<file path="src/rtl/stopwatch_bcd.sv">
// BCD stopwatch (mm:ss.hh) with synchronized push-buttons and a run/pause/clear FSM.
// Optional lap/freeze display enabled by defining STOPWATCH_BCD_LAP_EN.
module stopwatch_bcd (
    input  logic       CLOCK_10MHz,
    input  logic       RESET_N,
    input  logic       CLOCK_100Hz,
    input  logic       START_STOP,
    input  logic       CLEAR,
    input  logic       LAP,
    output logic [7:0] HUNDREDTHS,
    output logic [7:0] SECONDS,
    output logic [7:0] MINUTES,
    output logic       RUNNING,
    output logic       LAP_HOLD,
    output logic       OVERFLOW
);
    typedef enum logic [1:0] {IDLE, RUN, PAUSE} state_t;

    // Digit order: [0] hundredths units ... [5] minutes tens.
    localparam logic [5:0][3:0] LIM = {4'd5, 4'd9, 4'd5, 4'd9, 4'd9, 4'd9};

`ifdef STOPWATCH_BCD_LAP_EN
    localparam int NB = 3;
    logic [NB-1:0] btn_raw;
    assign btn_raw = {LAP, CLEAR, START_STOP};
`else
    localparam int NB = 2;
    logic [NB-1:0] btn_raw;
    logic          unused_lap;
    assign btn_raw    = {CLEAR, START_STOP};
    assign unused_lap = LAP;
`endif

    state_t          state, state_nxt, state_mid;
    logic [NB-1:0]   btn_s1, btn_s2, btn_q, btn_ev;
    logic            clk_s1, clk_s2, tick;
    logic [5:0][3:0] cnt, cnt_nxt, inc;
    logic            carry, ovf_nxt, clear_act;
    logic            start_ev, clr_ev;

    assign btn_ev   = btn_s2 & ~btn_q;
    assign start_ev = btn_ev[0];
    assign clr_ev   = btn_ev[1];
    assign tick     = clk_s1 & ~clk_s2;

    always_ff @(posedge CLOCK_10MHz or negedge RESET_N) begin
        if (!RESET_N) state <= IDLE;
        else          state <= state_nxt;
    end

    always_comb begin
        state_nxt = state;
        state_mid = state;
        cnt_nxt   = cnt;
        ovf_nxt   = OVERFLOW;
        clear_act = 1'b0;
        inc       = cnt;
        carry     = 1'b1;
        for (int i = 0; i < 6; i++) begin
            if (carry) begin
                if (inc[i] == LIM[i]) begin
                    inc[i] = 4'd0;
                end else begin
                    inc[i] = inc[i] + 4'd1;
                    carry  = 1'b0;
                end
            end
        end
        // Tick is counted against the pre-edge state, before any button action.
        if (state == RUN && tick) begin
            cnt_nxt = inc;
            if (carry) ovf_nxt = 1'b1;
        end
        if (clr_ev && state != RUN) begin
            state_mid = IDLE;
            cnt_nxt   = '0;
            ovf_nxt   = 1'b0;
            clear_act = 1'b1;
        end
        state_nxt = state_mid;
        if (start_ev) begin
            case (state_mid)
                IDLE:    state_nxt = RUN;
                RUN:     state_nxt = PAUSE;
                PAUSE:   state_nxt = RUN;
                default: state_nxt = IDLE;
            endcase
        end
    end

    always_ff @(posedge CLOCK_10MHz or negedge RESET_N) begin
        if (!RESET_N) begin
            btn_s1   <= '0;
            btn_s2   <= '0;
            btn_q    <= '0;
            clk_s1   <= 1'b0;
            clk_s2   <= 1'b0;
            cnt      <= '0;
            OVERFLOW <= 1'b0;
            RUNNING  <= 1'b0;
        end else begin
            btn_s1   <= btn_raw;
            btn_s2   <= btn_s1;
            btn_q    <= btn_s2;
            clk_s1   <= CLOCK_100Hz;
            clk_s2   <= clk_s1;
            cnt      <= cnt_nxt;
            OVERFLOW <= ovf_nxt;
            RUNNING  <= (state_nxt == RUN);
        end
    end

`ifdef STOPWATCH_BCD_LAP_EN
    logic            lap_ev, hold_nxt;
    logic [5:0][3:0] snap, snap_nxt, disp, disp_nxt;

    assign lap_ev = btn_ev[2];

    always_comb begin
        hold_nxt = LAP_HOLD;
        snap_nxt = snap;
        if (clear_act) hold_nxt = 1'b0;
        if (lap_ev && state_mid != IDLE) hold_nxt = ~LAP_HOLD;
        if (hold_nxt && !LAP_HOLD) snap_nxt = cnt;
        disp_nxt = hold_nxt ? snap_nxt : cnt_nxt;
    end

    always_ff @(posedge CLOCK_10MHz or negedge RESET_N) begin
        if (!RESET_N) begin
            LAP_HOLD <= 1'b0;
            snap     <= '0;
            disp     <= '0;
        end else begin
            LAP_HOLD <= hold_nxt;
            snap     <= snap_nxt;
            disp     <= disp_nxt;
        end
    end

    assign {MINUTES, SECONDS, HUNDREDTHS} = disp;
`else
    logic unused_clear_act;
    assign unused_clear_act = clear_act;
    assign LAP_HOLD = 1'b0;
    // Counter register is the display register when no snapshot exists.
    assign {MINUTES, SECONDS, HUNDREDTHS} = cnt;
`endif

endmodule

</file>
<file path="config.mk">
export PLATFORM = asap7
export DESIGN_NAME = stopwatch_bcd
export DESIGN_NICKNAME = d
export VERILOG_FILES = /design/src/rtl/stopwatch_bcd.sv
export SDC_FILE = /design/constraint.sdc
export NUM_CORES = 1
export LEC_CHECK = 0
export BUFFER_PORTS_ARGS = -buffer_cell BUFx2_ASAP7_75t_R
export CORE_MARGIN = 1
export CORE_UTILIZATION = 43
export CORNER = TC
export CTS_CLUSTER_DIAMETER = 5
export DETAILED_ROUTE_END_ITERATION = 12
export GPL_ROUTABILITY_DRIVEN = 1
export PLACE_DENSITY = 0.65
export SETUP_SLACK_MARGIN = 2.0
export SLEW_MARGIN = 20
export SYNTH_ARGS = -nofsm -noshare
export SYNTH_HDL_FRONTEND = slang
export SYNTH_SLANG_ARGS = --single-unit
</file>
<file path="constraint.sdc">
# times in ps, capacitances in fF
create_clock -name CLOCK_10MHz -period 810 [get_ports CLOCK_10MHz]
set_input_delay 40.5 -clock CLOCK_10MHz [delete_from_list [all_inputs] [get_ports CLOCK_10MHz]]
set_output_delay 40.5 -clock CLOCK_10MHz [all_outputs]
set_load 1 [all_outputs]
</file>
# After elaboration in Yosys (flattened, before gate mapping)
# Index checks and enable logic that the tools add are counted.
totals:
  register_bits: 36
  out_inout_bits: 27
  in_bits: 6
  wordCells: 82
classes:
  n_bitwise: 4
  mux: 30
  eq_ne: 11
  add_sub_neg: 6
  reduce_logical: 17
ops:
  columns: ["cell", "count"]
  rows:
  - ["two-way mux 24 bit", 2]
  - ["two-way mux 4 bit", 11]
  - ["adder 4 x 1 -> 4 bit (second input constant)", 6]
  - ["equality test 4 bit (second input constant)", 4]
  - ["two-way mux 1 bit", 14]
  - ["nonzero test 2 bit", 7]
  - ["AND reduction 2 bit", 6]
  - ["equality test 4 x 3 -> 1 bit (second input constant)", 2]
  - ["equality test 2 x 1 -> 1 bit (second input constant)", 3]
  - ["two-way mux 2 bit", 2]
  - ["case mux 2 bit (2 select lines)", 1]
  - ["bitwise AND 2 bit", 1]
  - ["equality test 2 bit (second input constant)", 1]
  - ["logical AND 1 bit", 2]
  - ["logical NOT 2 bit", 1]
  - ["inequality test 2 x 1 -> 1 bit (second input constant)", 1]
  - ["inverter 2 bit", 1]
  - ["OR reduction 2 bit", 1]
  - ["bitwise AND 1 bit", 1]
  - ["inverter 1 bit", 1]

# Logic depth before layout (Yosys ltp)
# Gate-level depths: netlist (run 1).
logic_depth:
  ltp_word: 10
  depth_mapped: 7

# Worst setup path after synthesis (run 1)
# No wires, ideal clock.
synth_path:
  path_type: "reg2reg"
  from: "reg cnt, in the netlist HUNDREDTHS[2]"
  to: "reg cnt, in the netlist SECONDS[5]"
  slack_ps: 515.1
  required_time_ps: 787.5
  n_path_buf: 1
  path_stages_with_launch: 7
  t_arrival_ps: 272.4
  path_cell_list: "DFFASRHQNx1 > INVx2 > OR4x2 > OR4x2 > BUFx6f > OR4x1 > AOI21x1"
synth_between:
  elab_chain_cells: 6
synth_rtl:
  columns: ["element", "line_no", "text"]
  rows:
  - ["start: declaration", "37", "logic [5:0][3:0] cnt, cnt_nxt, inc;"]
  - ["start signal: assignment", "107", "cnt <= cnt_nxt;"]
  - ["equality test 4 bit", "61", "if (inc[i] == LIM[i]) begin"]
  - ["two-way mux 1 bit", "61", null]
  - ["two-way mux 1 bit (2 in a row)", "60", "if (carry) begin"]
  - ["nonzero test 2 bit (no source line)", null, null]
  - ["AND reduction 2 bit (no source line)", null, null]
# Every way passes these cells.
# A chain may end at the register's enable or synchronous reset.

# Final worst setup path (run 1)
layout_path:
  from: "reg cnt, in the netlist HUNDREDTHS[1]"
  to: "reg cnt, in the netlist SECONDS[5]"
# Same word-level chain as after synthesis.

==> reports/qor.yml, run 1 <==
layout:
  synthToLayoutAreaGrowth_pct: 21.01
  diodes: 0
  final_core_util: 0.5428
  fin_area_sq_um: 34.42
  filler_cell_count: 378
  nets: 274
  drive_above_1_share: 0.3420
  regArea_sq_um: 13.65
  multi_input_area_sq_um: 12.31
pwr:
  pwr-share-comb: 0.229
  ir_drop_mv: 0.9290
  swShare: 0.3535
  cellInternalPower_uw: 65.03
  p_leak_uw: 0.02542
  p_sw_uw: 35.57
  p_per_area_nw_per_um2: 2923
  p_clk_frac: 0.325
  seqPwrFrac: 0.446
grt:
  grtUsagem2: 0.1377
  grt_pass1_wl_um: 846
  grt.total_usage: 0.06496
  grt-busiest-layer: "M2"
  grt_max_degree: 37
  use_m3: 0.1329
  grt_pass1_vias: 1928
  gr-total-overflow: 0
  grt_util_m4: 0.02352
cts:
  cts_made_buffers: 5
  cts_tree: "done"
  root_buffer: "BUFx2"
  clock-sinks: 36
  h-tree-depth: 2
  postCtsResizedCells: 0
  clk_latency_ps: 53
  clock_path_buffers: 2
  clkTransAtPathRegs_ps: 34
  cts_hold_buf: 6
  cts_setup_buffers: 0
timing:
  finalSetupTns_ps: 0
  worst_pin_slew_ps: 159.0
  finalCriticalPeriod_ps: 323.4
  setup_viol: 0
  maxSlewViolCount: 0
  fin_skew_ps: 6.014
  period_share: 0.3993
  rsz0062_at_grt: "false"
  hold_ws_ps: 11.37
  finalHoldViolCount: 0
  slew_headroom: 0.5031
  fmax_ghz: 3.092
logic_synthesis:
  async_flop_share: 1.000
  yosys_warnings: 1
  syn_area_per_cell_sq_um: 0.1451
  ys.flop_type: "DFFASRHQNx1"
  syn_area_sq_um: 28.45
  synth.ff_latch_count: 36
  syn_inst: 196
  ys_seq_area_frac: 0.4798
  ys_types: 32
route:
  m2_length_um: 186
  vias_per_cell: 6.364
  post_drt_wl_per_cell_um: 1.560
  drcViolationCount: 0
  drt_iter0_drc: 51
  m4_length_um: 40
  route.m3.wl_um: 262
  vias: 2081
  ant_nets: 0
  drt_wl_total_um: 510
  dr.pass1.iters: 2
setup_path:
  path_class: "register to register"
  cp_data_arrival_time_ps: 356
  cp-start-kind: "register"
  max_stage_delay_ps: 99
  slowest_stage: "DFFASRHQNx1"
  crit_top_cell: "OR4x2"
  path_cells: "INVx6 > OR4x2 > OR4x2 > OR4x1 > AOI21x1"
  worstPathRequired_ps: 843
  crit_fanout: 13
  worst_setup_path_end_kind: "register"
placed_design:
  dpl.hpwl_um: 364.2
  io_buffers: 30
  gp_congestion: 0.5867
  place_area_sq_um: 33.20
floorplan:
  core_area_sq_um: 63.42
  die_w_um: 10.13
  die_area_sq_um: 102.7
  ios: 33
  die_h_um: 10.13
  num_rows: 29
  start_util: 0.4485
hold_path:
  hold_class: "input port to async pin"
run_status:
  status: "completed"
job:
  drv_cap: 0
-- state kept, by name, indices dropped and copies added, names as in the netlist --
register and count:
HUNDREDTHS 8, MINUTES 8, OVERFLOW 1, RUNNING 1
SECONDS 8, btn_q 2, btn_s1 2, btn_s2 2
clk_s1 1, clk_s2 1, state 2
-- placed cells by master, fill, tap and decap left out, types with 2 or more instances in the layout --
cell type | netlist | routed
AND3x1 | 13 | 13
OR4x1 | 9 | 9
NAND2x1 | 4 | 4
AO31x2 | 2 | 2
NOR2x1 | 2 | 2
AOI21x1 | 5 | 5
OA21x2 | 10 | 10
AND4x1 | 4 | 4
DFFASRHQNx1 | 36 | 36
BUFx2 | 3 | 41
INVx2 | 4 | 4
OR5x1 | 4 | 4
BUFx8 | 0 | 2
AND4x2 | 4 | 4
OA211x2 | 2 | 2
XNOR2x2 | 6 | 6
OR4x2 | 5 | 5
OAI21x1 | 4 | 4
OR3x1 | 10 | 10
TIEHIx1 | 1 | 36
AND5x1 | 3 | 3
INVx1 | 32 | 32
AND2x2 | 12 | 12
AO21x1 | 10 | 10
-- power groups by stage --
stage               sequential, uW  combinational (uW)  clock [uW]
global route                  45.1                24.4        34.8
detailed placement            46.1                22.7           0
CTS                           44.9                23.2        33.5
floorplan                     43.8                21.8           0
finish                        44.9                23.0        32.7
global placement              46.0                22.7           0
-- path summary, 6_finish.rpt --
check / start / to / slack, ps / depth (start not counted)
min: RESET_N / clk_s1$_DFF_PN0_ / 11 / 1
min reg2reg: btn_s1[1]$_DFF_PN0_ / btn_s2[1]$_DFF_PN0_ / 46 / 1
max in group asynchronous: RESET_N / HUNDREDTHS[2]$_DFFE_PN0P_ / 765 / 1
max: HUNDREDTHS[1]$_DFFE_PN0P_ / SECONDS[5]$_DFFE_PN0P_ / 487 / 5
max reg2reg: HUNDREDTHS[1]$_DFFE_PN0P_ / SECONDS[5]$_DFFE_PN0P_ / 487 / 5
min in group CLOCK_10MHz: CLOCK_100Hz / clk_s1$_DFF_PN0_ / 17 / 3
-- worst max-delay path, delay by kind of cell (launching register included) --
kind | cells | cell delay (ps)
AND/OR/NAND/NOR | 3 | 174
flip-flops | 1 | 99
buffers and inverters | 1 | 14
AO/OA/AOI/OAI | 1 | 12
-- metrics by stage --
stage               setup slack, ps  cells  total power [uW]
floorplan                     515.1    231             65.54
global placement              488.2    313             68.71
detailed placement            488.1    313             68.83
CTS                           487.9    327             101.6
global route                  480.1    327             104.3
finish                        486.6    327             100.6
-- cells by family after synthesis --
family                    Yosys count  share of synthesized area
and+or+nand+nor                    72                     0.2471
buffers and inverters              43                    0.08457
AOI/OAI and AO/OA                  37                     0.1517
DFF                                36                     0.4798
xor gates and xnor gates            6                    0.03383
other                               2                   0.003075
-- cell type report --
| type | count | share of cell area |
|---|---|---|
| clock inverters | 1 | 0.002118 |
| multi-input cells | 115 | 0.3575 |
| inverters | 37 | 0.05083 |
| clock buffers | 7 | 0.02075 |
| repair buffers | 36 | 0.07624 |
| flip-flops and latches | 36 | 0.3964 |
| tie cells | 37 | 0.04701 |
| well taps | 58 | 0.04913 |
-- Yosys cell counts (2+ instances only) --
library cell  count  area (sq um)
DFFASRHQNx1      36         13.65
INVx1            32         1.400
AND3x1           13         1.137
AND2x2           12         1.050
AO21x1           10        0.8748
OA21x2           10         1.021
OR3x1            10        0.8748
OR4x1             9        0.9185
XNOR2x2           6        0.9623
AOI21x1           5        0.5832
OR4x2             5        0.5832
AND4x1            4        0.4082
AND4x2            4        0.4666
INVx2             4        0.2333
NAND2x1           4        0.3499
OAI21x1           4        0.4666
OR5x1             4        0.4666
AND5x1            3        0.3499
BUFx2             3        0.2187
BUFx6f            3        0.4374
AO31x2            2        0.4666
NOR2x1            2        0.1750
OA211x2           2        0.2333
-- per-layer routing --
layer | up-vias | share of wire
M1 | 784 | -
M2 | 1157 | 0.36
M3 | 112 | 0.51
M4 | 28 | 0.078
M5 | 0 | 0.039
M6 | 0 | 0
M7 | - | 0
(Power assumes the default switching activity.)
==> run 2, diff against run 1 <==
--- a/config.mk
+++ b/config.mk
@@ -5,6 +5,7 @@
 export SDC_FILE = /design/constraint.sdc
 export NUM_CORES = 1
 export LEC_CHECK = 0
+export ABC_AREA = 1
 export BUFFER_PORTS_ARGS = -buffer_cell BUFx2_ASAP7_75t_R
 export CORE_MARGIN = 1
 export CORE_UTILIZATION = 43
@@ -12,7 +13,7 @@
 export CTS_CLUSTER_DIAMETER = 5
 export DETAILED_ROUTE_END_ITERATION = 12
 export GPL_ROUTABILITY_DRIVEN = 1
-export PLACE_DENSITY = 0.65
+export PLACE_DENSITY = 0.67
 export SETUP_SLACK_MARGIN = 2.0
 export SLEW_MARGIN = 20
 export SYNTH_ARGS = -nofsm -noshare
==> constraint.sdc (replaced) <==
# times in ps, capacitances in fF
create_clock -name CLOCK_10MHz -period 290 [get_ports CLOCK_10MHz]
set_input_delay 14.5 -clock CLOCK_10MHz [delete_from_list [all_inputs] [get_ports CLOCK_10MHz]]
set_output_delay 14.5 -clock CLOCK_10MHz [all_outputs]
set_load 1 [all_outputs]
==> reports/qor.yml, run 2 <==
run_status:
  status: "complete, but fails checks"
  violations: "negative hold slack"
timing:
  period_share: 0.9396  # +0.5404
  finalHoldViolCount: 2  # +2
  finalSetupTns_ps: 0  # unchanged
  setup_slack_ps: 17.52  # -469.1 ps
  worst_pin_slew_ps: 161.1  # +2.093 ps
  fin_skew_ps: 4.704  # -1.310 ps
  hold_ws_ps: -1.974  # -13.34 ps
  slew_headroom: 0.4966  # -0.006539
  finalCriticalPeriod_ps: 272.5  # -50.91 ps
  fmax_ghz: 3.670  # +19%
  rsz0062_at_grt: "false"
  maxSlewViolCount: 0  # unchanged
  setup_viol: 0  # unchanged
cts:
  cts_setup_buffers: 0  # unchanged
  cts_made_buffers: 5  # unchanged
  h-tree-depth: 2  # unchanged
  clock-sinks: 36  # unchanged
  clock_path_buffers: 2  # unchanged
  root_buffer: "BUFx2"
  cts_tree: "done"
  clk_latency_ps: 52  # about the same
  clkTransAtPathRegs_ps: 34  # about the same
logic_synthesis:
  synth.ff_latch_count: 36  # unchanged
  ys.flop_type: "DFFASRHQNx1"
  async_flop_share: 1.000  # unchanged
  netlist_top_cells_area: "DFFASRHQNx1, NAND2x1, NOR2x1"
  syn_area_sq_um: 31.00  # +9.0%
  syn_inst: 228  # +16%
  ys_types: 34  # +6.3%
  synth_common_cells: "NAND2x1, DFFASRHQNx1, INVx1, NOR2x1, OAI21x1"
  yosysMostFrequentCell: "NAND2x1"
  ys_seq_area_frac: 0.4403  # -0.03949
  netlist.area_leader.share: 0.4403  # -0.03949
  synth.largest_area_cell: "DFFASRHQNx1"
  syn_area_per_cell_sq_um: 0.1360  # -6.3%
  yosys_warnings: 1  # unchanged
layout:
  nets: 322  # +18%
  layout_commonest_cell: "BUFx2"
  layout_common_cells: "BUFx2, NAND2x1, DFFASRHQNx1, TIEHIx1, INVx1"
  diodes: 0  # unchanged
  fin_area_sq_um: 38.27  # +11%
  synthToLayoutAreaGrowth_pct: 23.47
  drive_above_1_share: 0.2997  # -0.04232
floorplan:
  die_w_um: 10.49  # +3.5%
  die_h_um: 10.49  # +3.5%
  die_area_sq_um: 110.0  # +7.2%
  start_util: 0.4396  # -0.008895
  core_area_sq_um: 70.51  # +11%
  num_rows: 31  # +6.9%
  ios: 33  # unchanged
route:
  ant_nets: 0  # unchanged
  route.m3.wl_um: 254  # -3.1%
  drcViolationCount: 0  # unchanged
  drt_wl_total_um: 503  # -1.4%
  m4_length_um: 42  # +5.0%
  dr.pass1.iters: 2  # unchanged
  m2_length_um: 193  # +3.8%
  post_drt_wl_per_cell_um: 1.327  # -15%
  vias_per_cell: 5.472  # -14%
  vias: 2074  # -0.34%
  drt_iter0_drc: 51  # unchanged
setup_path:
  worstPathRequired_ps: 329  # -514 ps
  cp_data_arrival_time_ps: 312  # -44 ps
  worst-path-buf-inv: 2  # +1
  max_stage_delay_ps: 70  # -30 ps
  cp-start-kind: "register"
  crit_top_cell: "NOR2x1"
  critPathTopFamily: "simple AND/OR/NAND/NOR gates"
  slowest_stage: "DFFASRHQNx1"
  path_cells: "INVx2 > NOR2x2 > NAND2x2 > NOR2x1 > INVx1 > OAI21x1 > NAND2x2 > NOR2x1 > NOR2x1"
  crit_fanout: 8  # -5
  worst_setup_path_end_kind: "register"
  path_class: "register to register"
grt:
  grt_pass1_wl_um: 862  # +1.9%
  grt_max_degree: 37  # unchanged
  gr-total-overflow: 0  # unchanged
  grt_pass1_vias: 1952  # +1.2%
  grt.total_usage: 0.06040  # -0.004558
placed_design:
  place_area_sq_um: 36.86  # +11%
  pre_cts_ws_ps: 15.41  # -472.7 ps
  gp_congestion: 0.5159  # -12%
  dpl.hpwl_um: 381.9  # +4.9%
  io_buffers: 30  # unchanged
pwr:
  ir_drop_mv: 2.527  # +170%
  p_per_area_nw_per_um2: 11170  # +280%
  p_leak_uw: 0.02790  # +9.8%
job:
  drv_cap: 0  # unchanged
hold_path:
  hold_class: "input port to async pin"
[run 2: cell types whose count changed after synthesis, moves of 7 or more]
| cell | change |
|---|---|
| NAND2x1 | +35 |
| NOR2x1 | +24 |
| OAI21x1 | +12 |
| AND3x1 | -10 |
| AND2x2 | -7 |
| OA21x2 | -7 |
[run 2: what timing repair did]
item	CTS	global route
hold endpoints to repair	39	0
hold buffers	10	0
gates resized for setup	0	0
[run 2: path summary, 6_finish.rpt]
| path | startpoint | end | slack (ps) | cells after the start |
|---|---|---|---|---|
| setup reg to reg | state[1]$_DFF_PN0_ | MINUTES[4]$_DFFE_PN0P_ | 18 | 9 |
| max in group asynchronous | RESET_N | SECONDS[3]$_DFFE_PN0P_ | 253 | 2 |
| min in group CLOCK_10MHz | CLOCK_100Hz | clk_s1$_DFF_PN0_ | 9 | 4 |
| hold / removal | RESET_N | MINUTES[7]$_DFFE_PN0P_ | -2 | 2 |
| hold reg to reg | btn_s1[0]$_DFF_PN0_ | btn_s2[0]$_DFF_PN0_ | 45 | 1 |
| setup / recovery | state[1]$_DFF_PN0_ | MINUTES[4]$_DFFE_PN0P_ | 18 | 9 |
[run 2: metrics by stage]
step                  util  std cells  power (uW)
detailed placement  0.5227        361       347.7
global placement    0.5227        361       345.9
CTS                 0.5428        379       431.3
global route        0.5428        379       446.0
floorplan                -        263       306.2
finish              0.5428        379       427.4
[run 2: logic make-up (layout without fill, tap and decap cells)]
kind of cell           Yosys count  count (layout)  synth area share
AND/OR/NAND/NOR                 94              94            0.2912
buffers and inverters           51             105           0.09360
AO/OA/AOI/OAI                   37              37            0.1308
flip-flops                      36              36            0.4403
XOR/XNOR                         8               8           0.04139
other                            2              37          0.002822
[run 2: power by group]
group | switching, uW | total (uW) | internal, uW
registers | 22.1 | 159 | 137
logic | 108 | 186 | 78.1
clock network | 46.9 | 82.6 | 35.8
[run 2: layer usage]
| layer | share of wire | track usage |
|---|---|---|
| M7 | 0 | 0 |
| M6 | 0 | 0 |
| M5 | 0.028 | 0.01759 |
| M4 | 0.083 | 0.02608 |
| M3 | 0.50 | 0.1214 |
| M2 | 0.38 | 0.1306 |
[run 2: final cells by class]
class                   instances  area, sq um
fillers                       422        32.24
well taps                      62        1.808
flip-flops and latches         36        13.65
clock buffers                   8       0.6853
tie cells                      37        1.618
inverters                      46        2.274
repair buffers                 51        3.878
multi-input cells             139        14.36
==> run 3, diff against run 2 <==
--- a/config.mk
+++ b/config.mk
@@ -13,7 +13,7 @@
 export CTS_CLUSTER_DIAMETER = 5
 export DETAILED_ROUTE_END_ITERATION = 12
 export GPL_ROUTABILITY_DRIVEN = 1
-export PLACE_DENSITY = 0.67
+export PLACE_DENSITY_LB_ADDON = 0.25
 export SETUP_SLACK_MARGIN = 2.0
 export SLEW_MARGIN = 20
 export SYNTH_ARGS = -nofsm -noshare
==> constraint.sdc (replaced) <==
# times in ps, capacitances in fF
create_clock -name CLOCK_10MHz -period 290 [get_ports CLOCK_10MHz]
set_input_delay 14.5 -clock CLOCK_10MHz [delete_from_list [all_inputs] [get_ports CLOCK_10MHz]]
set_output_delay 14.5 -clock CLOCK_10MHz [all_outputs]
set_load 5 [all_outputs]
==> reports/qor.yml, run 3 (synthesis results as in run 2) <==
placed_design:
  pre_cts_ws_ps: 14.79  # -0.6255 ps
  io_buffers: 30  # unchanged
  dpl.hpwl_um: 374.4  # -2.0%
  gp_congestion: 0.5055  # -2.0%
  place_area_sq_um: 36.77  # -0.24%
  place_inst: 360  # -0.28%
cts:
  cts_tree: "done"
  clk_latency_ps: 53  # about the same
  root_buffer: "BUFx2"
  cts_made_buffers: 5  # unchanged
  h-tree-depth: 2  # unchanged
  clock-sinks: 36  # unchanged
  clock_path_buffers: 2  # unchanged
  clkTransAtPathRegs_ps: 35  # about the same
timing:
  finalSetupTns_ps: 0  # unchanged
  fmax_ghz: 3.628  # -1.1%
  finalHoldViolCount: 0  # -2
  rsz0062_at_grt: "false"
  period_share: 0.9505  # +0.01086
  maxSlewViolCount: 0  # unchanged
  slew_headroom: 0.5010  # +0.004454
  worst_pin_slew_ps: 159.7  # -1.425 ps
  finalCriticalPeriod_ps: 275.6  # +3.151 ps
  setup_viol: 0  # unchanged
  fin_skew_ps: 6.228  # +1.524 ps
  setup_slack_ps: 14.37  # -3.151 ps
grt:
  grt_max_degree: 37  # unchanged
  grt_pass1_vias: 1947  # -0.26%
  gr-total-overflow: 0  # unchanged
  grt_pass1_wl_um: 847  # -1.7%
  grt.total_usage: 0.05878  # -0.001622
hold_path:
  hold_class: "input port to async pin"
layout:
  fin_cells: 381  # +0.53%
  final_core_util: 0.5453  # +0.002481
  nets: 324  # +0.62%
  layout_common_cells: "BUFx2, NAND2x1, DFFASRHQNx1, TIEHIx1, INVx1"
  fin_area_sq_um: 38.45  # +0.46%
  layout_commonest_cell: "BUFx2"
  diodes: 0  # unchanged
  drive_above_1_share: 0.3041  # +0.004391
  synthToLayoutAreaGrowth_pct: 24.04
setup_path:
  path_class: "register to register"
  cp_data_arrival_time_ps: 311  # about the same
  worstPathRequired_ps: 325  # -4 ps
  crit_fanout: 10  # +2
  cp-start-kind: "register"
  worst_setup_path_end_kind: "register"
pwr:
  ir_drop_mv: 3.366  # +33%
  p_leak_uw: 0.02829  # +1.4%
  p_per_area_nw_per_um2: 11870  # +6.3%
floorplan:
  die_area_sq_um: 110.0  # unchanged
  die_w_um: 10.49  # unchanged
  num_rows: 31  # unchanged
  start_util: 0.4396  # unchanged
  ios: 33  # unchanged
  die_h_um: 10.49  # unchanged
  core_area_sq_um: 70.51  # unchanged
route:
  ant_nets: 0  # unchanged
  drt_iter0_drc: 26  # -49%
  drcViolationCount: 0  # unchanged
  dr.pass1.iters: 3  # +1
  vias_per_cell: 5.459  # -0.24%
  vias: 2080  # +0.29%
  drt_wl_total_um: 480  # -4.6%
  post_drt_wl_per_cell_um: 1.260  # -5.1%
job:
  drv_cap: 0  # unchanged
run_status:
  status: "completed"
==> run 3: path summary, 6_finish.rpt <==
check / end / depth (start not counted) / slack (ps) / start
hold / removal: MINUTES[7]$_DFFE_PN0P_ / 2 / 1 / RESET_N
setup reg to reg: MINUTES[4]$_DFFE_PN0P_ / 7 / 14 / state[0]$_DFF_PN0_
min in group CLOCK_10MHz: btn_s1[1]$_DFF_PN0_ / 4 / 9 / CLEAR
setup / recovery: MINUTES[4]$_DFFE_PN0P_ / 7 / 14 / state[0]$_DFF_PN0_
max in group asynchronous: SECONDS[5]$_DFFE_PN0P_ / 2 / 251 / RESET_N
hold reg to reg: btn_q[0]$_DFF_PN0_ / 1 / 41 / btn_s2[0]$_DFF_PN0_
==> run 3: where the power goes <==
part | total, uW | switching (uW) | internal [uW]
clock | 82.8 | 47.1 | 35.8
combinational | 215 | 136 | 79.5
sequential | 158 | 21.9 | 136
total | 457 | 205 | 252
==> run 3: stage by stage <==
step           hold slack, ps  total power [uW]
6_report                1.067             456.5
5_1_grt                 5.505             475.6
4_1_cts                 5.321             459.7
3_5_place_dp            19.98             375.8
3_3_place_gp            19.87             374.7
2_1_floorplan          -6.663             334.4
==> run 3: what timing repair did <==
action,in CTS,in global routing
setup buffers,0,3
resized for setup,0,0
endpoints found under the setup margin,0,1
hold buffers,10,0
hold endpoints to repair,39,0
==> run 3: worst max-delay path, stage by stage (launching register included) <==
cell and delay, ps:
DFFASRHQNx1 77, NOR2x2 27, NOR3x2 33, INVx2 31, OAI21x1 23, NAND2x2 31
NOR2x1 18, NOR2x1 13
==> run 3: cell type report <==
class / instances / area, sq um
flip-flops and latches: 36 / 13.65
multi-input cells: 139 / 14.36
fillers: 415 / 32.06
inverters: 46 / 2.274
clock buffers: 8 / 0.6853
repair buffers: 53 / 4.053
well taps: 62 / 1.808
tie cells: 37 / 1.618
==> run 3: per-layer routing <==
| layer | up-vias | routed length, um | share of wire | GRT usage |
|---|---|---|---|---|
| M6 | 0 | 0 | 0 | 0 |
| M3 | 82 | 223 | 0.46 | 0.1087 |
| M5 | 0 | 16 | 0.033 | 0.01874 |
| M1 | 837 | - | - | - |
| M7 | - | 0 | 0 | 0 |
| M2 | 1145 | 201 | 0.42 | 0.1367 |
| M4 | 16 | 39 | 0.081 | 0.02572 |
